The PDK used here is IHP SG13G2 with a modified .lib file: the timing, capacitance and power values were changed, while the .lef, .gds and wire RC files are unchanged. All results below are for the modified .lib, and differ from what the original PDK gives.

--- config.mk ---
export PLATFORM = ihp-sg13g2
export DESIGN_NAME = mem_req_ctrl
export DESIGN_NICKNAME = d
export VERILOG_FILES = /design/src/rtl/mem_req_pkg.sv /design/src/rtl/sync_fifo.sv /design/src/rtl/mem_req_ctrl.sv
export SDC_FILE = /design/constraint.sdc
export NUM_CORES = 1
export LEC_CHECK = 0
export BUFFER_PORTS_ARGS = -buffer_cell sg13g2_buf_2
export CORE_ASPECT_RATIO = 1.1
export CORE_MARGIN = 20
export CORE_UTILIZATION = 35
export CTS_CLUSTER_DIAMETER = 60
export DETAILED_ROUTE_END_ITERATION = 6
export LIB_FILES = /design/modified/sg13g2_stdcell_typ_1p20V_25C.lib
export MAX_ROUTING_LAYER = Metal4
export REMOVE_ABC_BUFFERS = 1
export SLEW_MARGIN = 5
export SYNTH_ARGS = -nofsm -noshare
export SYNTH_HDL_FRONTEND = slang
export SYNTH_SLANG_ARGS = --single-unit
--- constraint.sdc ---
create_clock -name clk -period 0.8 [get_ports clk]
set_clock_uncertainty 0.1 [all_clocks]
set_input_delay 0.04 -clock clk [delete_from_list [all_inputs] [get_ports clk]]
set_output_delay 0.04 -clock clk [all_outputs]
set_load 0.05 [all_outputs]
--- src/rtl/mem_req_pkg.sv ---
// Shared types for the scratch-memory request controller.
// Latency: n/a (types and constants only).
// Backpressure: n/a.
package mem_req_pkg;

  localparam int MEM_AW = 5;
  localparam int MEM_DW = 8;

  typedef enum logic [1:0] {
    IDLE   = 2'd0,
    ACCESS = 2'd1,
    RESP   = 2'd2
  } ctrl_state_e;

  typedef enum logic {
    OP_READ  = 1'b0,
    OP_WRITE = 1'b1
  } mem_op_e;

  typedef struct packed {
    mem_op_e             op;
    logic [MEM_AW-1:0]   addr;
    logic [MEM_DW-1:0]   wdata;
  } mem_req_t;

endpackage

--- src/rtl/sync_fifo.sv ---
// Generic single-clock FIFO with registered occupancy count.
// Latency: a pushed entry is visible at pop_data on the following cycle; pop_data is the head, read combinationally.
// Backpressure: pushes while full and pops while empty are ignored; full/empty/count come from registers only.
module sync_fifo #(
  parameter int WIDTH = 8,
  parameter int DEPTH = 4,
  localparam int PW = $clog2(DEPTH),
  localparam int CW = PW + 1
) (
  input  logic             clk,
  input  logic             rst_n,
  input  logic             push,
  input  logic [WIDTH-1:0] push_data,
  input  logic             pop,
  output logic [WIDTH-1:0] pop_data,
  output logic             full,
  output logic             empty,
  output logic [CW-1:0]    count
);

  logic [WIDTH-1:0] store [DEPTH];
  logic [PW-1:0]    wr_ptr;
  logic [PW-1:0]    rd_ptr;
  logic             push_ok;
  logic             pop_ok;

  assign full     = (count == CW'(DEPTH));
  assign empty    = (count == '0);
  assign push_ok  = push && !full;
  assign pop_ok   = pop && !empty;
  assign pop_data = store[rd_ptr];

  // Entry storage; contents need no reset because count gates visibility.
  always_ff @(posedge clk) begin
    if (push_ok) begin
      store[wr_ptr] <= push_data;
    end
  end

  // Pointers and occupancy; DEPTH is a power of two so pointers wrap naturally.
  always_ff @(posedge clk or negedge rst_n) begin
    if (!rst_n) begin
      wr_ptr <= '0;
      rd_ptr <= '0;
      count  <= '0;
    end else begin
      if (push_ok) wr_ptr <= wr_ptr + PW'(1);
      if (pop_ok)  rd_ptr <= rd_ptr + PW'(1);
      case ({push_ok, pop_ok})
        2'b10:   count <= count + CW'(1);
        2'b01:   count <= count - CW'(1);
        default: count <= count;
      endcase
    end
  end

endmodule

--- src/rtl/mem_req_ctrl.sv ---
// Sequences queued read/write requests onto the scratch memory bus and returns read data.
// Latency: accept in cycle 0, strobe in cycle 2, read response valid from cycle 3.
// Backpressure: req_ready drops when the request FIFO is full; a stalled response holds the FSM in RESP.
module mem_req_ctrl
  import mem_req_pkg::*;
#(
  parameter int AW         = MEM_AW,
  parameter int DW         = MEM_DW,
  parameter int FIFO_DEPTH = 4
) (
  input  logic          clk,
  input  logic          rst_n,
  input  logic          req_valid,
  output logic          req_ready,
  input  logic          req_write,
  input  logic [AW-1:0] req_addr,
  input  logic [DW-1:0] req_wdata,
  output logic          rsp_valid,
  input  logic          rsp_ready,
  output logic [DW-1:0] rsp_data,
  output logic [AW-1:0] mem_addr,
  output logic [DW-1:0] mem_data_in,
  output logic          mem_write,
  output logic          mem_read,
  input  logic [DW-1:0] mem_data_out,
  output logic          busy
);

  localparam int CW = $clog2(FIFO_DEPTH) + 1;

  ctrl_state_e   state;
  ctrl_state_e   state_nxt;
  mem_req_t      req_in;
  mem_req_t      fifo_head;
  mem_req_t      cmd;
  logic          fifo_push;
  logic          fifo_pop;
  logic          fifo_full;
  logic          fifo_empty;
  logic [CW-1:0] fifo_count;
  logic          cmd_is_write;
  logic          rsp_fire;

  assign req_in.op    = req_write ? OP_WRITE : OP_READ;
  assign req_in.addr  = req_addr;
  assign req_in.wdata = req_wdata;

  // Ready comes from the registered count, so a same-cycle pop never frees a slot for a push.
  assign req_ready = !fifo_full;
  assign fifo_push = req_valid && req_ready;

  sync_fifo #(
    .WIDTH ($bits(mem_req_t)),
    .DEPTH (FIFO_DEPTH)
  ) u_req_fifo (
    .clk       (clk),
    .rst_n     (rst_n),
    .push      (fifo_push),
    .push_data (req_in),
    .pop       (fifo_pop),
    .pop_data  (fifo_head),
    .full      (fifo_full),
    .empty     (fifo_empty),
    .count     (fifo_count)
  );

  assign cmd_is_write = (cmd.op == OP_WRITE);
  assign rsp_fire     = rsp_valid && rsp_ready;

  // The bus address/data follow the command register, so they hold their value outside ACCESS.
  assign mem_addr    = cmd.addr;
  assign mem_data_in = cmd.wdata;
  assign busy        = (fifo_count != '0) || (state != IDLE);

  // FSM state register.
  always_ff @(posedge clk or negedge rst_n) begin
    if (!rst_n) begin
      state <= IDLE;
    end else begin
      state <= state_nxt;
    end
  end

  // Next-state selection; writes chain back-to-back, reads detour through RESP.
  always_comb begin
    state_nxt = state;
    case (state)
      IDLE: begin
        if (!fifo_empty) state_nxt = ACCESS;
      end
      ACCESS: begin
        if (!cmd_is_write)    state_nxt = RESP;
        else if (fifo_empty)  state_nxt = IDLE;
        else                  state_nxt = ACCESS;
      end
      RESP: begin
        if (rsp_fire) state_nxt = fifo_empty ? IDLE : ACCESS;
      end
      default: state_nxt = IDLE;
    endcase
  end

  // Strobes and FIFO pop; strobes are only ever asserted in ACCESS and are mutually exclusive.
  always_comb begin
    mem_write = 1'b0;
    mem_read  = 1'b0;
    fifo_pop  = 1'b0;
    case (state)
      IDLE: begin
        fifo_pop = !fifo_empty;
      end
      ACCESS: begin
        mem_write = cmd_is_write;
        mem_read  = !cmd_is_write;
        fifo_pop  = cmd_is_write && !fifo_empty;
      end
      RESP: begin
        fifo_pop = rsp_fire && !fifo_empty;
      end
      default: begin
        fifo_pop = 1'b0;
      end
    endcase
  end

  // Command register and response holding register.
  always_ff @(posedge clk or negedge rst_n) begin
    if (!rst_n) begin
      cmd       <= '0;
      rsp_valid <= 1'b0;
      rsp_data  <= '0;
    end else begin
      if (fifo_pop) begin
        cmd <= fifo_head;
      end
      if (state == ACCESS && !cmd_is_write) begin
        rsp_valid <= 1'b1;
        rsp_data  <= mem_data_out;
      end else if (rsp_fire) begin
        rsp_valid <= 1'b0;
      end
    end
  end

endmodule

--- ihp-sg13g2_excerpts/config.mk ---
# Excerpt of ihp-sg13g2/config.mk
# A value set with ?= is a default, which the design's own settings replace.
export DONT_USE_CELLS += \
sg13g2_lgcp_1 \
sg13g2_sighold \
sg13g2_slgcp_1 \
sg13g2_dfrbp_2
export CORE_MARGIN ?= 17.5
export PLACE_DENSITY ?= 0.65
export MIN_ROUTING_LAYER    ?= Metal2
export MAX_ROUTING_LAYER    ?= Metal5
--- ihp-sg13g2_excerpts/tech.lef ---
# Excerpt of ihp-sg13g2/lef/sg13g2_tech.lef
LAYER Metal2
  TYPE ROUTING ;
  DIRECTION VERTICAL ;
  PITCH 0.48 ;
  WIDTH 0.20 ;
END Metal2
LAYER Metal3
  TYPE ROUTING ;
  DIRECTION HORIZONTAL ;
  PITCH 0.42 ;
  WIDTH 0.20 ;
END Metal3
LAYER Metal4
  TYPE ROUTING ;
  DIRECTION VERTICAL ;
  PITCH 0.48 ;
  WIDTH 0.20 ;
END Metal4
LAYER Metal5
  TYPE ROUTING ;
  DIRECTION HORIZONTAL ;
  PITCH 0.42 ;
  WIDTH 0.20 ;
END Metal5
# Excerpt of ihp-sg13g2/lef/sg13g2_stdcell.lef
SITE CoreSite
  CLASS CORE ;
  SIZE 0.48 BY 3.78 ;
END CoreSite
--- ihp-sg13g2_excerpts/setRC.tcl ---
# Excerpt of ihp-sg13g2/setRC.tcl
# kohm/um and pF/um, for estimates until the routed wires are extracted.
set_layer_rc -layer Metal2 -resistance 2.53519E-03 -capacitance 1.69121E-04
set_layer_rc -layer Metal3 -resistance 1.54329E-03 -capacitance 1.82832E-04
set_layer_rc -layer Metal4 -resistance 6.31424E-04 -capacitance 1.66454E-04
set_layer_rc -layer Metal5 -resistance 6.84051E-04 -capacitance 8.57431E-05
set_wire_rc -signal -resistance 2.07259E-03 -capacitance 1.73072E-04
set_wire_rc -clock -resistance 2.48603E-03 -capacitance 1.44812E-04
--- ihp-sg13g2_excerpts/modified/cells.lib ---
/* modified .lib (not the original values) */
/* Excerpt of the modified library that the flow read. It holds, for a selection of cell families,
   the type with the most total area after synthesis of run 1. It also covers part of the worst
   setup path after synthesis of run 1. Some of that path's arcs have their delay table, with only
   the index points near the path's slews and loads. Of an arc's conditions, only those that set its
   delay on the path are kept. Further tables are examples, with their first few index points only.
   Everything else is left out. */
/* /design/modified/sg13g2_stdcell_typ_1p20V_25C.lib (modified) */
library (sg13g2_stdcell_typ_1p20V_25C) {
  delay_model : table_lookup;
  capacitive_load_unit (1,pf);
  leakage_power_unit : "1pW";
  time_unit : "1ns";
  voltage_unit : "1V";
  nom_voltage : 1.2;
  power_lut_template (POWER_7x7ds1) {
    variable_1 : input_transition_time;
    variable_2 : total_output_net_capacitance;
  }
  lu_table_template (TIMING_DELAY_7x7ds1) {
    variable_1 : input_net_transition;
    variable_2 : total_output_net_capacitance;
  }
  power_lut_template (passive_POWER_7x1ds1) {
    variable_1 : input_transition_time;
  }
  cell (sg13g2_a221oi_1) {
    area : 14.5152;
    cell_leakage_power : 243.098;
    pin (Y) {
      direction : "output";
      function : "!((A1*A2)+(B1*B2)+C1)";
      timing () {
        related_pin : "A1";
        timing_sense : negative_unate;
        timing_type : combinational;
        cell_rise (TIMING_DELAY_7x7ds1) {
          index_1 ("0.0186, 0.0966, 0.174");
          index_2 ("0.001, 0.0234, 0.039");
          values ( \
            "0.0630061, 0.181336, 0.262503", \
            "0.0797308, 0.199302, 0.280671", \
            "0.0913385, 0.212844, 0.294386" \
          );
        }
      }
    }
    pin (A1) {
      direction : "input";
      capacitance : 0.00302588;
      rise_capacitance : 0.00300008;
      fall_capacitance : 0.00305169;
    }
    pin (A2) {
      direction : "input";
      capacitance : 0.00306252;
      rise_capacitance : 0.00311178;
      fall_capacitance : 0.00301327;
    }
    pin (B1) {
      direction : "input";
      capacitance : 0.00298302;
      rise_capacitance : 0.00297453;
      fall_capacitance : 0.00299151;
    }
    pin (B2) {
      direction : "input";
      capacitance : 0.003081;
      rise_capacitance : 0.00314695;
      fall_capacitance : 0.00301506;
    }
    pin (C1) {
      direction : "input";
      capacitance : 0.00291302;
      rise_capacitance : 0.00299204;
      fall_capacitance : 0.002834;
    }
  }
  cell (sg13g2_and2_1) {
    area : 9.072;
    cell_leakage_power : 246.322;
    pin (X) {
      direction : "output";
      function : "(A*B)";
      timing () {
        related_pin : "A";
        timing_sense : positive_unate;
        timing_type : combinational;
        cell_rise (TIMING_DELAY_7x7ds1) {
          index_1 ("0.0186, 0.0966");
          index_2 ("0.001, 0.0234");
          values ( \
            "0.0391155, 0.0796984", \
            "0.0581074, 0.0992645" \
          );
        }
      }
    }
    pin (A) {
      direction : "input";
      capacitance : 0.00305107;
      rise_capacitance : 0.00305324;
      fall_capacitance : 0.00304889;
    }
    pin (B) {
      direction : "input";
      capacitance : 0.00304334;
      rise_capacitance : 0.0031074;
      fall_capacitance : 0.00297929;
    }
  }
  cell (sg13g2_buf_1) {
    area : 7.2576;
    pin (X) {
      direction : "output";
      function : "A";
      timing () {
        related_pin : "A";
        timing_sense : positive_unate;
        timing_type : combinational;
        cell_rise (TIMING_DELAY_7x7ds1) {
          index_1 ("0.0186, 0.0966");
          index_2 ("0.0234, 0.039");
          values ( \
            "0.0576575, 0.0794455", \
            "0.074614, 0.0964375" \
          );
        }
      }
    }
    pin (A) {
      direction : "input";
      capacitance : 0.00215022;
      rise_capacitance : 0.00217809;
      fall_capacitance : 0.00212235;
    }
  }
  cell (sg13g2_buf_2) {
    area : 9.072;
    pin (X) {
      direction : "output";
      function : "A";
      timing () {
        related_pin : "A";
        timing_sense : positive_unate;
        timing_type : combinational;
        cell_rise (TIMING_DELAY_7x7ds1) {
          index_1 ("0.0186, 0.0966, 0.174");
          index_2 ("0.0468, 0.078");
          values ( \
            "0.063101, 0.0849835", \
            "0.0823615, 0.10422", \
            "0.0952145, 0.117107" \
          );
        }
      }
    }
    pin (A) {
      direction : "input";
      capacitance : 0.0024883;
      rise_capacitance : 0.00252985;
      fall_capacitance : 0.00244674;
    }
  }
  cell (sg13g2_buf_8) {
    area : 23.5872;
    cell_leakage_power : 1433.87;
    pin (X) {
      direction : "output";
      function : "A";
    }
    pin (A) {
      direction : "input";
      capacitance : 0.00813749;
      rise_capacitance : 0.00827341;
      fall_capacitance : 0.00800158;
    }
  }
  cell (sg13g2_dfrbpq_1) {
    area : 48.9888;
    cell_leakage_power : 530.937;
    pin (Q) {
      direction : "output";
      function : "IQ";
      timing () {
        related_pin : "CLK";
        timing_sense : non_unate;
        timing_type : rising_edge;
        cell_fall (TIMING_DELAY_7x7ds1) {
          index_1 ("0.0186, 0.0966");
          index_2 ("0.0234, 0.039");
          values ( \
            "0.117106, 0.136489", \
            "0.138238, 0.157698" \
          );
        }
      }
    }
    pin (CLK) {
      direction : "input";
      capacitance : 0.0026312;
      rise_capacitance : 0.00282088;
      fall_capacitance : 0.00240989;
      internal_power () {
        rise_power (passive_POWER_7x1ds1) {
          index_1 ("0.0186, 0.0966, 0.174");
          values ( \
            "0.0124829, 0.0120464, 0.0120762" \
          );
        }
      }
    }
    pin (D) {
      direction : "input";
      capacitance : 0.00134864;
      rise_capacitance : 0.00133905;
      fall_capacitance : 0.00135823;
    }
    pin (RESET_B) {
      direction : "input";
      capacitance : 0.00483233;
      rise_capacitance : 0.00484176;
      fall_capacitance : 0.00482446;
    }
    ff (IQ,IQN) {
      clear : "RESET_B'";
      clocked_on : "CLK";
      next_state : "D";
    }
  }
  cell (sg13g2_inv_1) {
    area : 5.4432;
    cell_leakage_power : 69.3035;
    pin (Y) {
      direction : "output";
      function : "!(A)";
      timing () {
        related_pin : "A";
        timing_sense : negative_unate;
        timing_type : combinational;
        cell_rise (TIMING_DELAY_7x7ds1) {
          index_1 ("0.0186, 0.0966, 0.174");
          index_2 ("0.001, 0.0234, 0.039");
          values ( \
            "0.0133671, 0.055183, 0.0832891", \
            "0.0258917, 0.0827964, 0.112022", \
            "0.0321485, 0.10467, 0.137304" \
          );
        }
      }
    }
    pin (A) {
      direction : "input";
      capacitance : 0.00289612;
      rise_capacitance : 0.00294839;
      fall_capacitance : 0.00284387;
    }
  }
  cell (sg13g2_mux2_1) {
    area : 18.144;
    cell_leakage_power : 315.314;
    pin (X) {
      direction : "output";
      function : "(!S*A0)+(S*A1)";
      timing () {
        related_pin : "S";
        timing_sense : negative_unate;
        timing_type : combinational;
        when : "(A0 * !A1)";
        cell_fall (TIMING_DELAY_7x7ds1) {
          index_1 ("0.0186, 0.0966");
          index_2 ("0.001, 0.0234, 0.039");
          values ( \
            "0.128905, 0.190356, 0.223954", \
            "0.159953, 0.221337, 0.255049" \
          );
        }
      }
      internal_power () {
        related_pin : "S";
        rise_power (POWER_7x7ds1) {
          index_1 ("0.0186, 0.0966, 0.174");
          index_2 ("0.001, 0.0234, 0.039");
          values ( \
            "0.0114367, 0.0119163, 0.0119509", \
            "0.0113216, 0.0117769, 0.0118505", \
            "0.0112823, 0.0116484, 0.011726" \
          );
        }
      }
    }
    pin (A0) {
      direction : "input";
      capacitance : 0.00300299;
      rise_capacitance : 0.00304885;
      fall_capacitance : 0.00295713;
    }
    pin (A1) {
      direction : "input";
      capacitance : 0.00311538;
      rise_capacitance : 0.00316105;
      fall_capacitance : 0.00306971;
    }
    pin (S) {
      direction : "input";
      capacitance : 0.00545433;
      rise_capacitance : 0.00550432;
      fall_capacitance : 0.00540435;
    }
  }
  cell (sg13g2_nand2_1) {
    area : 7.2576;
    pin (Y) {
      direction : "output";
      function : "!(A*B)";
      timing () {
        related_pin : "B";
        timing_sense : negative_unate;
        timing_type : combinational;
        cell_fall (TIMING_DELAY_7x7ds1) {
          index_1 ("0.0186, 0.0966");
          index_2 ("0.0234, 0.039, 0.0648");
          values ( \
            "0.0833138, 0.124708, 0.193127", \
            "0.107289, 0.149193, 0.217781" \
          );
        }
      }
    }
    pin (A) {
      direction : "input";
      capacitance : 0.00277049;
      rise_capacitance : 0.00281053;
      fall_capacitance : 0.00273045;
    }
    pin (B) {
      direction : "input";
      capacitance : 0.002859;
      rise_capacitance : 0.00297219;
      fall_capacitance : 0.00274579;
    }
  }
  cell (sg13g2_nand2b_1) {
    area : 9.072;
    cell_leakage_power : 142.766;
    pin (Y) {
      direction : "output";
      function : "!(!A_N*B)";
    }
    pin (A_N) {
      direction : "input";
      capacitance : 0.00215249;
      rise_capacitance : 0.00218122;
      fall_capacitance : 0.00212377;
    }
    pin (B) {
      direction : "input";
      capacitance : 0.00290436;
      rise_capacitance : 0.00301796;
      fall_capacitance : 0.00279076;
    }
  }
  cell (sg13g2_nor2_1) {
    area : 7.2576;
    cell_leakage_power : 143.458;
    pin (Y) {
      direction : "output";
      function : "!(A+B)";
    }
    pin (A) {
      direction : "input";
      capacitance : 0.00328393;
      rise_capacitance : 0.00325315;
      fall_capacitance : 0.00331471;
    }
    pin (B) {
      direction : "input";
      capacitance : 0.00315258;
      rise_capacitance : 0.00323219;
      fall_capacitance : 0.00307297;
    }
  }
  cell (sg13g2_nor2_2) {
    area : 10.8864;
    pin (Y) {
      direction : "output";
      function : "!(A+B)";
      timing () {
        related_pin : "B";
        timing_sense : negative_unate;
        timing_type : combinational;
        cell_rise (TIMING_DELAY_7x7ds1) {
          index_1 ("0.0186, 0.0966, 0.174");
          index_2 ("0.001, 0.0234, 0.039");
          values ( \
            "0.0264018, 0.0844196, 0.123229", \
            "0.0438472, 0.113256, 0.152936", \
            "0.0528241, 0.137371, 0.180561" \
          );
        }
      }
    }
    pin (A) {
      direction : "input";
      capacitance : 0.00626759;
      rise_capacitance : 0.00621821;
      fall_capacitance : 0.00631696;
    }
    pin (B) {
      direction : "input";
      capacitance : 0.00605267;
      rise_capacitance : 0.00621121;
      fall_capacitance : 0.00589411;
    }
  }
  cell (sg13g2_o21ai_1) {
    area : 9.072;
    cell_leakage_power : 138.038;
    pin (Y) {
      direction : "output";
      function : "!((A1+A2)*B1)";
      timing () {
        related_pin : "A1";
        timing_sense : negative_unate;
        timing_type : combinational;
        cell_rise (TIMING_DELAY_7x7ds1) {
          index_1 ("0.0186, 0.0966");
          index_2 ("0.001, 0.0234");
          values ( \
            "0.0454522, 0.152066", \
            "0.0648368, 0.174102" \
          );
        }
      }
      internal_power () {
        related_pin : "B1";
        rise_power (POWER_7x7ds1) {
          index_1 ("0.0186, 0.0966");
          index_2 ("0.001, 0.0234");
          values ( \
            "0.0029517, 0.0038468", \
            "0.00268439, 0.00343542" \
          );
        }
      }
    }
    pin (A1) {
      direction : "input";
      capacitance : 0.00323669;
      rise_capacitance : 0.00332561;
      fall_capacitance : 0.00314776;
    }
    pin (A2) {
      direction : "input";
      capacitance : 0.00320698;
      rise_capacitance : 0.00338644;
      fall_capacitance : 0.00302751;
    }
    pin (B1) {
      direction : "input";
      capacitance : 0.00308124;
      rise_capacitance : 0.00316764;
      fall_capacitance : 0.00299485;
    }
  }
  cell (sg13g2_tiehi) {
    area : 7.2576;
    cell_leakage_power : 65.6147;
    pin (L_HI) {
      direction : "output";
      function : "1";
    }
  }
  cell (sg13g2_xnor2_1) {
    area : 14.5152;
    cell_leakage_power : 307.732;
    pin (Y) {
      direction : "output";
      function : "!(A^B)";
      timing () {
        related_pin : "A";
        timing_sense : non_unate;
        timing_type : combinational;
        cell_rise (TIMING_DELAY_7x7ds1) {
          index_1 ("0.0186, 0.0966, 0.174");
          index_2 ("0.001, 0.0234, 0.039");
          values ( \
            "0.027742, 0.0950716, 0.140937", \
            "0.0417883, 0.111477, 0.157528", \
            "0.0505141, 0.125647, 0.172096" \
          );
        }
      }
    }
    pin (A) {
      direction : "input";
      capacitance : 0.00697102;
      rise_capacitance : 0.00701218;
      fall_capacitance : 0.00692986;
    }
    pin (B) {
      direction : "input";
      capacitance : 0.0063095;
      rise_capacitance : 0.00633592;
      fall_capacitance : 0.00628309;
    }
  }
}
Results with the modified .lib:
# Use of the excerpt's cells after synthesis of run 1
# synth_cells_by_type
cell_type	count	total_area_um2
dfrbpq_1	88	4311.0
mux2_1	65	1179.4
o21ai_1	7	63.5
buf_8	2	47.2
and2_1	5	45.4
buf_2	5	45.4
nand2b_1	4	36.3
nor2_1	5	36.3
inv_1	6	32.7
a221oi_1	2	29.0
nand2_1	4	29.0
xnor2_1	2	29.0
buf_1	3	21.8
nor2_2	1	10.9
tiehi	1	7.3
types not in the excerpt (18)	51	1117.6
total	251	7041.6

# Cell delays on the worst setup path before layout of run 1
# Ideal clock, no wire load.
# synth_path_start
path_kind	flip-flop to flip-flop
launch_clk_at_ns	0.0000
# synth_arcs
cell_type	pins	edges	input_transition_ns	fanout	output_load_pF	cell_delay_ns
dfrbpq_1	CLK->Q	rise->fall	0.0000	8	0.0264	0.1157
nor2_2	B->Y	fall->rise	0.0490	4	0.0152	0.0728
nand2_1	B->Y	rise->fall	0.0712	2	0.0528	0.1778
nand4_1	D->Y	fall->rise	0.1952	1	0.0022	0.0626
buf_1	A->X	rise->rise	0.0436	5	0.0246	0.0647
buf_2	A->X	rise->rise	0.0542	10	0.0550	0.0777
mux2_1	S->X	rise->fall	0.0604	1	0.0014	0.1466
# synth_capture
arrival_time_ns	0.7178
t_required_ns	0.6324
setup_slack_ns	-0.0855

Results with the modified .lib:
==> results by group, run 1 <==
Outcome
  – Status: complete, but fails checks
  – Failing checks: fanout limit

Die
  – IO Count: 52
  – FP Rows: 38
  – Die area: roughly 0.033 sq mm
  – N_taps: 0
  – Die X: 175 um
  – Die H: 189 um
  – Core ar.: a little under 0.02 sq mm
  – Initial Util: 0.363

Placement
  – Dpl cells: around 370
  – GPL Wtd Cong: approximately 0.63
  – IO buf count: 51
  – Hpwl dp: roughly 8500 um

Drt
  – DRT Wirelength: 11400 um
  – Via/cell ratio: 5.63
  – Pre-antenna DRT Iters: 4
  – Metal2 wire length: 5850 um
  – Initial DRC count: 86
  – Routed Antenna Nets: 0
  – WL per Instance: between 20 and 30 um
  – Residual DRC: 0
  – Metal4 WL post-DR: roughly 73 um
  – Metal3 wire len: between 5000 and 6000 um
  – Vias: about 2400

Worst setup path
  – Setup crit start kind: flop
  – RR Startpoint: u_req_fifo.count[0]
  – Worst setup EP type: flop
  – Critical path endpoint: u_req_fifo.store[0][2]
  – Crit path kind: flop to flop
  – Critical Path Fanout Max: 8
  – CP startpoint: u_req_fifo.count[0]
  – R2r setup slk: 40 ps
  – Worst EP required: 760 ps
  – Depth of the worst register-to-register path: 5
  – Worst EP arrival: roughly 700 ps
  – Reg-to-reg endpoint: u_req_fifo.store[0][2]

Power
  – Net Sw Frac: 0.212
  – Maximum vdd drop: ~14 mV
  – PD cells: 2560 mW/mm^2
  – P_leak: about 850 nW
  – Total power draw: ~23 mW
  – Clock share of power: 0.211
  – Combinational share of power: 0.313
  – Power share of the sequential group: 0.476
  – Sw Pwr: between 4 and 5 mW
  – P_int: ~18 mW

STA
  – Minimum clock period: 758 ps
  – Max-fanout violation count: 1
  – Worst-margin pin slew: between 100 and 150 ps
  – WHS: 74.9 ps
  – Setup violators final: 0
  – Slew Viols, Final: 0
  – RSZ-0062 raised after global routing: false
  – Max_slew headroom: 0.945
  – Fin. Hold Viols: 0
  – Crit share post-route: 0.947
  – Max Clock Freq: roughly 1.3 GHz

Layout
  – Filler instances: around 1100
  – ANT cells: 0
  – # nets final: about 440
  – Fin cells: about 420
  – Most common cell after layout, fill and taps aside: dfrbpq_1
  – Share of cells above drive strength 1: 0.242
  – Most frequent cells in the layout: 88 x dfrbpq_1, 65 x mux2_1, 64 x buf_2
  – Area Overhead vs Synth: 30.1%

Worst hold path
  – Hold Path Stages: 3
  – Hold Path Class: input pin to flop

Clock tree
  – Worst-Skew Late Latency: 130 ps
  – Post-CTS Hold Fix Bufs: 25
  – CTS tree: done
  – H-tree depth: 4
  – Sink Count: 88
  – Root buf cell: buf_8
  – Clk slew on worst S/H paths: around 10 ps
  – Longest Clk Path Bufs: 2
  – Clock buffer count from CTS: 17
  – CTS resizes: 0
  – Post-CTS Setup Bufs: 0

Synth
  – Avg Inst Size Synth: around 28 sq um
  – Leading area contributor after synthesis: dfrbpq_1
  – Post-Synthesis Cells: around 250
  – Post-synthesis sequential area ratio: 0.612
  – Synth area leaders: dfrbpq_1 61%, mux2_1 17%, mux4_1 7.6%
  – Netlist cell types: 33
  – Post-Syn Area: 0.00704 sq mm
  – Yosys warns: 1
  – Synth Register Bits: 88
  – Area share of the leading cell type in the synthesized netlist: 0.612

GRT
  – First-pass GRT wire length: approximately 18000 um
  – Grt total ovfl: 0
  – Vias in the first global route: 2672
  – Initial antenna violation count: 0
  – Tot GR Track Use: 0.0677
  – Largest net degree at the start of global routing: 17

Run
  – Max-Cap Viols: 0
==> state kept, by name (all words and copies together), names as in the netlist <==
signal	count
u_req_fifo.store	56
mem_addr	5
state	2
u_req_fifo.rd_ptr	2
u_req_fifo.wr_ptr	2
rsp_data	8
cmd_is_write	1
mem_data_in	8
rsp_valid	1
u_req_fifo.count	3
==> worst min-delay path by stage <==
stage,from,to,slack (ps)
2_1_floorplan,rsp_ready,rsp_valid,-20
3_3_place_gp,rsp_ready,rsp_valid,20
3_5_place_dp,rsp_ready,rsp_valid,20
4_1_cts,rsp_ready,rsp_valid,60
5_1_grt,rsp_ready,rsp_valid,70
6_report,rsp_ready,rsp_valid,70
==> kinds of logic after synthesis <==
logic type,Yosys count,share of synthesized area
mux,93,0.283
flops,88,0.612
simple gates,30,0.0405
buf+inv,20,0.0325
compound gates,15,0.0227
xor+xnor,4,0.00825
other cells,1,0.00103
==> cell usage after synthesis <==
library cell  instances
tiehi                 1
buf_2                 5
nand2b_1              4
inv_2                 1
a21oi_2               1
mux4_1               14
o21ai_1               7
a221oi_1              2
nor2b_1               1
mux2_1               65
and3_1                2
nor2_1                5
nand2_1               4
buf_4                 2
inv_1                 6
dfrbpq_1             88
xnor2_1               2
nor2b_2               1
xor2_1                2
nand3b_1              2
a22oi_1               2
nor2_2                1
a21oi_1               2
nor3_2                1
buf_16                1
nand3_1               2
and2_1                5
buf_1                 3
nor3_1                1
mux2_2               14
nand4_1               1
a21o_1                1
buf_8                 2
==> worst max-delay path: stages, from the launching register on <==
cell      delay (ps)
dfrbpq_1         120
nor2_2            50
a21o_1            90
nor3_2            70
buf_2             90
mux2_2           170
==> power by group through the flow <==
stage | combinational, mW | clock, mW | sequential, mW
floorplan | 4.57 | 0 | 12.1
CTS | 7.42 | 5.02 | 11.2
global placement | 7.21 | 0 | 11.1
detailed placement | 7.32 | 0 | 11.2
finish | 7.33 | 4.94 | 11.1
global route | 7.76 | 5.18 | 11.3
==> stage by stage <==
stage	utilization	setup TNS, ps	cell area, sq um	setup WS [ps]
finish	0.473	0	9160	42.0
global route	0.473	0	9160	1.09
CTS	0.473	0	9160	34.8
detailed placement	0.411	0	7960	41.8
global placement	0.411	0	7960	67.5
floorplan	-	-9490	7250	-335
==> metal layers <==
layer	vias to the layer above	part of all wire	global-route usage
Metal5	-	0	-
Metal4	0	0.0064	0
Metal3	25	0.48	0.0833
Metal2	1071	0.51	0.115
Metal1	1273	-	-
==> area by class of cell <==
cell class              count  area [sq um]  share of cell area
tie cells                  56           406              0.0444
multi-input cells         142          2490               0.272
flip-flops and latches     88          4310               0.471
repair buffers            103          1110               0.122
inverters                   7          39.9             0.00436
clock buffers              17           749              0.0818
clock inverters             8          43.5             0.00475
Note: power is estimated with default switching activity, not from simulation.
==> run 2, diff against run 1 <==
==> constraint.sdc (replaced) <==
create_clock -name clk -period 0.9 [get_ports clk]
set_clock_uncertainty 0.1 [all_clocks]
set_input_delay 0.045 -clock clk [delete_from_list [all_inputs] [get_ports clk]]
set_output_delay 0.045 -clock clk [all_outputs]
set_load 0.05 [all_outputs]
Results with the modified .lib:
==> run 2 against run 1 <==
Net effect: routed wire length rose by 2.5%; hold slack got worse by 5.8 ps; global-route usage rose by 0.20 points; register-to-register slack improved by 30 ps; the run still ends with fanout limit unresolved; critical endpoint is now u_req_fifo.store[0][4].
==> results by group, run 2 (synthesis gave the netlist of run 1 again) <==
Power
  – Sw Pwr: 4.46 mW (was 4.96 mW)
  – Power share of the sequential group: 0.477 (was 0.476)
  – PD cells: 2280 mW/mm^2 (was 2560 mW/mm^2)
  – Maximum vdd drop: 11.3 mV (was 14.0 mV)
  – Combinational share of power: 0.313 (about the same)
  – Total power draw: 20.9 mW (was 23.4 mW)
  – P_leak: 851 nW (was 853 nW)
  – P_int: 16.5 mW (was 18.5 mW)
  – Clock share of power: 0.210 (was 0.211)
  – Net Sw Frac: 0.213 (was 0.212)

Placement
  – Dpl cells: 370 (was 371)
  – GPL Wtd Cong: 0.624 (was 0.634)
  – Hpwl dp: 8690 um (was 8510 um)
  – Dpl ws: 63.9 ps (was 41.8 ps)
  – IO buf count: 51 (unchanged)
  – Area after DPL: 0.00796 sq mm (about the same)

Worst setup path
  – R2r setup slk: 70 ps (was 40 ps)
  – Worst EP arrival: 790 ps (was 720 ps)
  – Critical-path cell list: nor2_2 > a21o_1 > nor3_2 > buf_1 > mux2_2 (was nor2_2 > a21o_1 > nor3_2 > buf_2 > mux2_2)
  – RR Startpoint: u_req_fifo.count[1] (was u_req_fifo.count[0])
  – Reg-to-reg endpoint: u_req_fifo.store[0][4] (was u_req_fifo.store[0][2])
  – Worst setup EP type: flop (unchanged)
  – Critical Path Fanout Max: 8 (unchanged)
  – CP max stage cell: mux2_2 (unchanged)
  – Crit path kind: flop to flop (unchanged)
  – Worst EP required: 860 ps (was 760 ps)
  – Setup crit start kind: flop (unchanged)
  – Depth of the worst register-to-register path: 5 (unchanged)
  – CP startpoint: u_req_fifo.count[1] (was u_req_fifo.count[0])
  – Slowest stage delay, CP: 190 ps (was 170 ps)

Layout
  – Register bank with the most flops: u_req_fifo.store (unchanged)
  – Share of cells above drive strength 1: 0.229 (was 0.242)
  – Most common cell after layout, fill and taps aside: dfrbpq_1 (unchanged)
  – Core Util, Final: 0.473 (about the same)
  – Most frequent cells in the layout: 88 x dfrbpq_1, 65 x mux2_1, 56 x buf_2, 56 x tiehi, 25 x dlygate4sd3_1 (was 88 x dfrbpq_1, 65 x mux2_1, 64 x buf_2)
  – Area Overhead vs Synth: 30.1% (about the same)
  – Final instance area: 0.00916 sq mm (about the same)
  – # nets final: 440 (was 441)
  – Largest register FFs: 56 (unchanged)
  – ANT cells: 0 (unchanged)
  – Fin cells: 420 (was 421)

Drt
  – DRT Wirelength: 11700 um (was 11400 um)
  – Via/cell ratio: 5.59 (was 5.63)
  – Vias: 2346 (was 2369)
  – Initial DRC count: 61 (was 86)
  – WL per Instance: 27.8 um (was 27.1 um)
  – Routed Antenna Nets: 0 (unchanged)
  – Pre-antenna DRT Iters: 4 (unchanged)
  – Residual DRC: 0 (unchanged)

Clock tree
  – Clock buffer count from CTS: 17 (unchanged)
  – Clk slew on worst S/H paths: 10 ps (about the same)
  – H-tree depth: 4 (unchanged)
  – CTS resizes: 0 (unchanged)
  – Post-CTS Setup Bufs: 0 (unchanged)
  – Longest Clk Path Bufs: 2 (unchanged)
  – Sink Count: 88 (unchanged)
  – CTS tree: done (unchanged)
  – Worst-Skew Late Latency: 130 ps (about the same)
  – Root buf cell: buf_8 (unchanged)

Run
  – Max-Cap Viols: 0 (unchanged)

Die
  – Initial Util: 0.363 (unchanged)
  – Core ar.: 0.0194 sq mm (unchanged)
  – IO Count: 52 (unchanged)
  – Die X: 175 um (unchanged)
  – Die area: 0.0331 sq mm (unchanged)
  – Die H: 189 um (unchanged)
  – N_taps: 0 (unchanged)
  – FP Rows: 38 (unchanged)

GRT
  – Largest net degree at the start of global routing: 17 (unchanged)
  – First-pass GRT wire length: 18300 um (was 18000 um)
  – Initial antenna violation count: 0 (unchanged)
  – Tot GR Track Use: 0.0697 (was 0.0677)
  – Vias in the first global route: 2686 (was 2672)
  – Grt total ovfl: 0 (unchanged)

STA
  – Minimum clock period: 826 ps (was 758 ps)
  – Setup ws final: 74.1 ps (was 42.0 ps)
  – Fin. Hold Viols: 0 (unchanged)
  – Worst-margin pin slew: 127 ps (was 137 ps)
  – Max_slew headroom: 0.949 (was 0.945)
  – Max Clock Freq: 1.21 GHz (was 1.32 GHz)
  – WHS: 69.2 ps (was 74.9 ps)
  – Crit share post-route: 0.918 (was 0.947)
  – RSZ-0062 raised after global routing: false (unchanged)
  – Slew Viols, Final: 0 (unchanged)
  – Max-fanout violation count: 1 (unchanged)
  – Setup violators final: 0 (unchanged)
  – Total Neg Setup Slack: 0 ps (unchanged)

Worst hold path
  – Hold wc startpoint: u_req_fifo.wr_ptr[0] (was rsp_ready)
  – Hold Path Stages: 1 (was 3)
  – Worst Hold Path EP: u_req_fifo.wr_ptr[0] (was rsp_valid)
  – Hold Path Class: flop to flop (was input pin to flop)

Outcome
  – Failing checks: fanout limit (unchanged)
  – Status: complete, but fails checks (unchanged)
[run 2: cell types whose count changed in the layout (fill, tap and decap cells not counted)]
cell | previous run | this run
buf_4 | 1 | 2
buf_1 | 12 | 17
buf_8 | 2 | 3
buf_2 | 64 | 56
[run 2: worst max path at each step]
stage | to | slack (ps) | depth (start not counted)
after global routing | u_req_fifo.store[0][3] | 30 | 5
after detailed placement | u_req_fifo.store[0][8] | 60 | 5
final | u_req_fifo.store[0][4] | 70 | 5
after global placement | u_req_fifo.store[0][0] | 80 | 5
after CTS | u_req_fifo.store[0][3] | 70 | 5
after floorplan | u_req_fifo.store[2][0] | -240 | 4
[run 2: area by class of cell]
class | count | area, sq um
Sequential cell | 88 | 4310
Fill cell | 1072 | 10200
Inverter | 7 | 39.9
Multi-Input combinational cell | 142 | 2490
Clock buffer | 17 | 749
Clock inverter | 8 | 43.5
Tie cell | 56 | 406
Timing Repair Buffer | 102 | 1120
[run 2: power groups by stage]
stage          clock [mW]  combinational (mW)  sequential (mW)
4_1_cts              4.47                6.61             10.0
3_3_place_gp            0                6.43             9.97
2_1_floorplan           0                4.06             10.7
3_5_place_dp            0                6.51             10.0
5_1_grt              4.64                6.93             10.2
6_report             4.40                6.54             9.98
[run 2: per-layer routing]
metal	wire (um)	global-route usage
Metal2	6310	0.124
Metal3	5330	0.0818
Metal4	37	0
Metal5	0	-
[run 2: timing repair]
action,4_1_cts,5_1_grt
hold buffers,25,0
setup endpoints to repair,0,0
endpoints found under the hold margin,72,0
[run 2: worst max-delay path: cells and delay by family (launching register included)]
kind | cells | cell delay, ps
buffers and inverters | 1 | 110
AND/OR/NAND/NOR | 2 | 140
multiplexers | 1 | 190
AO/OA/AOI/OAI | 1 | 90
flip-flops | 1 | 140
==> run 3, diff against run 2 <==
--- a/config.mk
+++ b/config.mk
@@ -11,9 +11,11 @@
 export CORE_UTILIZATION = 35
 export CTS_CLUSTER_DIAMETER = 60
 export DETAILED_ROUTE_END_ITERATION = 6
+export GPL_ROUTABILITY_DRIVEN = 1
 export LIB_FILES = /design/modified/sg13g2_stdcell_typ_1p20V_25C.lib
 export MAX_ROUTING_LAYER = Metal4
 export REMOVE_ABC_BUFFERS = 1
+export SETUP_SLACK_MARGIN = 0.1
 export SLEW_MARGIN = 5
 export SYNTH_ARGS = -nofsm -noshare
 export SYNTH_HDL_FRONTEND = slang
Results with the modified .lib:
==> run 3 against run 2 <==
Net effect: the run still ends with fanout limit unresolved; critical endpoint unchanged; register-to-register slack better by 80 ps; largest power group unchanged; power up 0.14%; first-iteration DRC count down 4.9%; flip-flop and latch count unchanged; clock-buffer cell count unchanged; combinational power about the same; setup slack better by 65 ps; clock power about the same; via count up 0.13%; routed wire length about the same.
==> results by group, run 3 (synthesis gave the netlist of run 1 again) <==
STA
  – Max_slew headroom: 0.949 (about the same)
  – Fin. Hold Viols: 0 (unchanged)
  – Crit share post-route: 0.846 (was 0.918)
  – Minimum clock period: 761 ps (was 826 ps)
  – Max-fanout violation count: 1 (unchanged)
  – Slew Viols, Final: 0 (unchanged)
  – Total Neg Setup Slack: 0 ps (unchanged)
  – Setup violators final: 0 (unchanged)
  – Worst-margin pin slew: 129 ps (was 127 ps)
  – Setup ws final: 139 ps (was 74.1 ps)
  – Max Clock Freq: 1.31 GHz (was 1.21 GHz)
  – RSZ-0062 raised after global routing: false (unchanged)

Die
  – Core ar.: 0.0194 sq mm (unchanged)
  – FP Rows: 38 (unchanged)
  – Die X: 175 um (unchanged)
  – N_taps: 0 (unchanged)
  – IO Count: 52 (unchanged)
  – Initial Util: 0.363 (unchanged)
  – Die area: 0.0331 sq mm (unchanged)
  – Die H: 189 um (unchanged)

Power
  – Maximum vdd drop: 11.3 mV (about the same)
  – P_leak: 851 nW (about the same)
  – PD cells: 2280 mW/mm^2 (about the same)
  – Total power draw: 20.9 mW (about the same)

Clock tree
  – Sink Count: 88 (unchanged)
  – Clk slew on worst S/H paths: 10 ps (about the same)
  – H-tree depth: 4 (unchanged)
  – CTS tree: done (unchanged)
  – Worst-Skew Late Latency: 140 ps (was 130 ps)
  – Longest Clk Path Bufs: 2 (unchanged)
  – Root buf cell: buf_8 (unchanged)
  – Clock buffer count from CTS: 17 (unchanged)

Worst setup path
  – CP startpoint: req_valid (was u_req_fifo.count[1])
  – R2r setup slk: 150 ps (was 70 ps)
  – Depth of the worst register-to-register path: 5 (unchanged)
  – Crit path kind: input pin to flop (was flop to flop)
  – CP Buf/Inv Count: 4 (was 1)
  – Critical path depth in cells: 7 (was 5)
  – Worst EP required: 860 ps (about the same)
  – Critical Path Fanout Max: 7 (was 8)
  – Top cell by count, worst path: buf_2
  – Worst EP arrival: 720 ps (was 790 ps)
  – Slowest stage delay, CP: 170 ps (was 190 ps)
  – CP delay by family, top: buffers and inverters (was multiplexers)
  – Setup crit start kind: input pin (was flop)
  – RR Startpoint: u_req_fifo.count[1] (unchanged)
  – Reg-to-reg endpoint: u_req_fifo.store[0][4] (unchanged)
  – Critical path endpoint: u_req_fifo.store[0][4] (unchanged)
  – Worst setup EP type: flop (unchanged)
  – CP max stage cell: dlygate4sd3_1 (was mux2_2)
  – Critical-path cell list: dlygate4sd3_1 > buf_2 > inv_1 > a21o_1 > nor3_2 > buf_2 > mux2_2 (was nor2_2 > a21o_1 > nor3_2 > buf_1 > mux2_2)

GRT
  – Largest net degree at the start of global routing: 17 (unchanged)
  – Vias in the first global route: 2682 (was 2686)
  – Tot GR Track Use: 0.0697 (about the same)
  – Grt total ovfl: 0 (unchanged)
  – Initial antenna violation count: 0 (unchanged)
  – First-pass GRT wire length: 18200 um (was 18300 um)

Drt
  – Initial DRC count: 58 (was 61)
  – Residual DRC: 0 (unchanged)
  – Routed Antenna Nets: 0 (unchanged)
  – Metal3 wire len: 5320 um (was 5330 um)
  – Metal2 wire length: 6310 um (about the same)
  – Vias: 2349 (was 2346)
  – WL per Instance: 27.7 um (was 27.8 um)
  – Pre-antenna DRT Iters: 4 (unchanged)
  – Metal4 WL post-DR: 55 um (was 37 um)
  – Via/cell ratio: 5.58 (was 5.59)
  – DRT Wirelength: 11700 um (about the same)

Layout
  – ANT cells: 0 (unchanged)
  – Register bank with the most flops: u_req_fifo.store (unchanged)
  – Most frequent cells in the layout: 87 x dfrbpq_1, 65 x mux2_1, 59 x buf_2 (was 88 x dfrbpq_1, 65 x mux2_1, 56 x buf_2, 56 x tiehi, 25 x dlygate4sd3_1)
  – Area Overhead vs Synth: 30.3% (was 30.1%)
  – # nets final: 441 (was 440)
  – Largest register FFs: 56 (unchanged)
  – Share of cells above drive strength 1: 0.238 (was 0.229)
  – Most common cell after layout, fill and taps aside: dfrbpq_1 (unchanged)

Placement
  – Dpl ws: 63.9 ps (unchanged)
  – IO buf count: 51 (unchanged)
  – Hpwl dp: 8690 um (unchanged)
  – GPL Wtd Cong: 0.624 (unchanged)

Outcome
  – Failing checks: fanout limit (unchanged)
  – Status: complete, but fails checks (unchanged)

Worst hold path
  – Hold Path Class: flop to flop (unchanged)
  – Hold wc startpoint: u_req_fifo.wr_ptr[0] (unchanged)

Run
  – Max-Cap Viols: 0 (unchanged)
[run 3: layout make-up]
type | count | area [sq um]
Fill cell | 1072 | 10200
Sequential cell | 88 | 4310
Multi-Input combinational cell | 142 | 2490
Timing Repair Buffer | 103 | 1130
Clock buffer | 17 | 749
Tie cell | 56 | 406
Clock inverter | 8 | 43.5
Inverter | 7 | 39.9
[run 3: report_power, final]
part	internal (mW)	switching (mW)
logic	4.04	2.52
clock network	3.25	1.16
registers	9.20	0.791
[run 3: worst min path at each step]
| stage | cells past startpoint | slack [ps] | endpoint |
|---|---|---|---|
| floorplan | 1 | -10 | rsp_valid |
| global placement | 2 | 30 | rsp_valid |
| detailed placement | 2 | 30 | rsp_valid |
| CTS | 3 | 70 | rsp_valid |
| global route | 1 | 80 | u_req_fifo.wr_ptr[0] |
| finish | 1 | 70 | u_req_fifo.wr_ptr[0] |
[run 3: repair_timing]
item / CTS / global route
hold endpoints to repair: 72 / 0
resized for setup: 2 / 2
pin swaps: 0 / 1
setup endpoints to repair: 9 / 28
setup buffers: 0 / 1
hold buffers: 25 / 0
[run 3: worst register-to-register path, delay by kind of cell (launching register included)]
kind	cells	stage delay, ps
AOI/OAI and AO/OA	1	90
and+or+nand+nor	2	130
buffers and inverters	1	80
muxes	1	170
DFF	1	120
[run 3: per-stage QoR]
stage	instance area, sq um	hold slack [ps]	std cells	utilization
floorplan	7250	-10.7	293	-
global placement	7960	26.8	370	0.411
detailed placement	7960	28.9	370	0.411
CTS	9160	70.0	420	0.473
global route	9180	79.0	421	0.474
finish	9180	69.4	421	0.474
[run 3: layer usage]
metal	part of all wire	vias up	track usage
Metal3	0.46	11	0.0815
Metal2	0.54	1064	0.124
Metal1	-	1274	-
Metal4	0.0047	0	0
Metal5	0	-	-
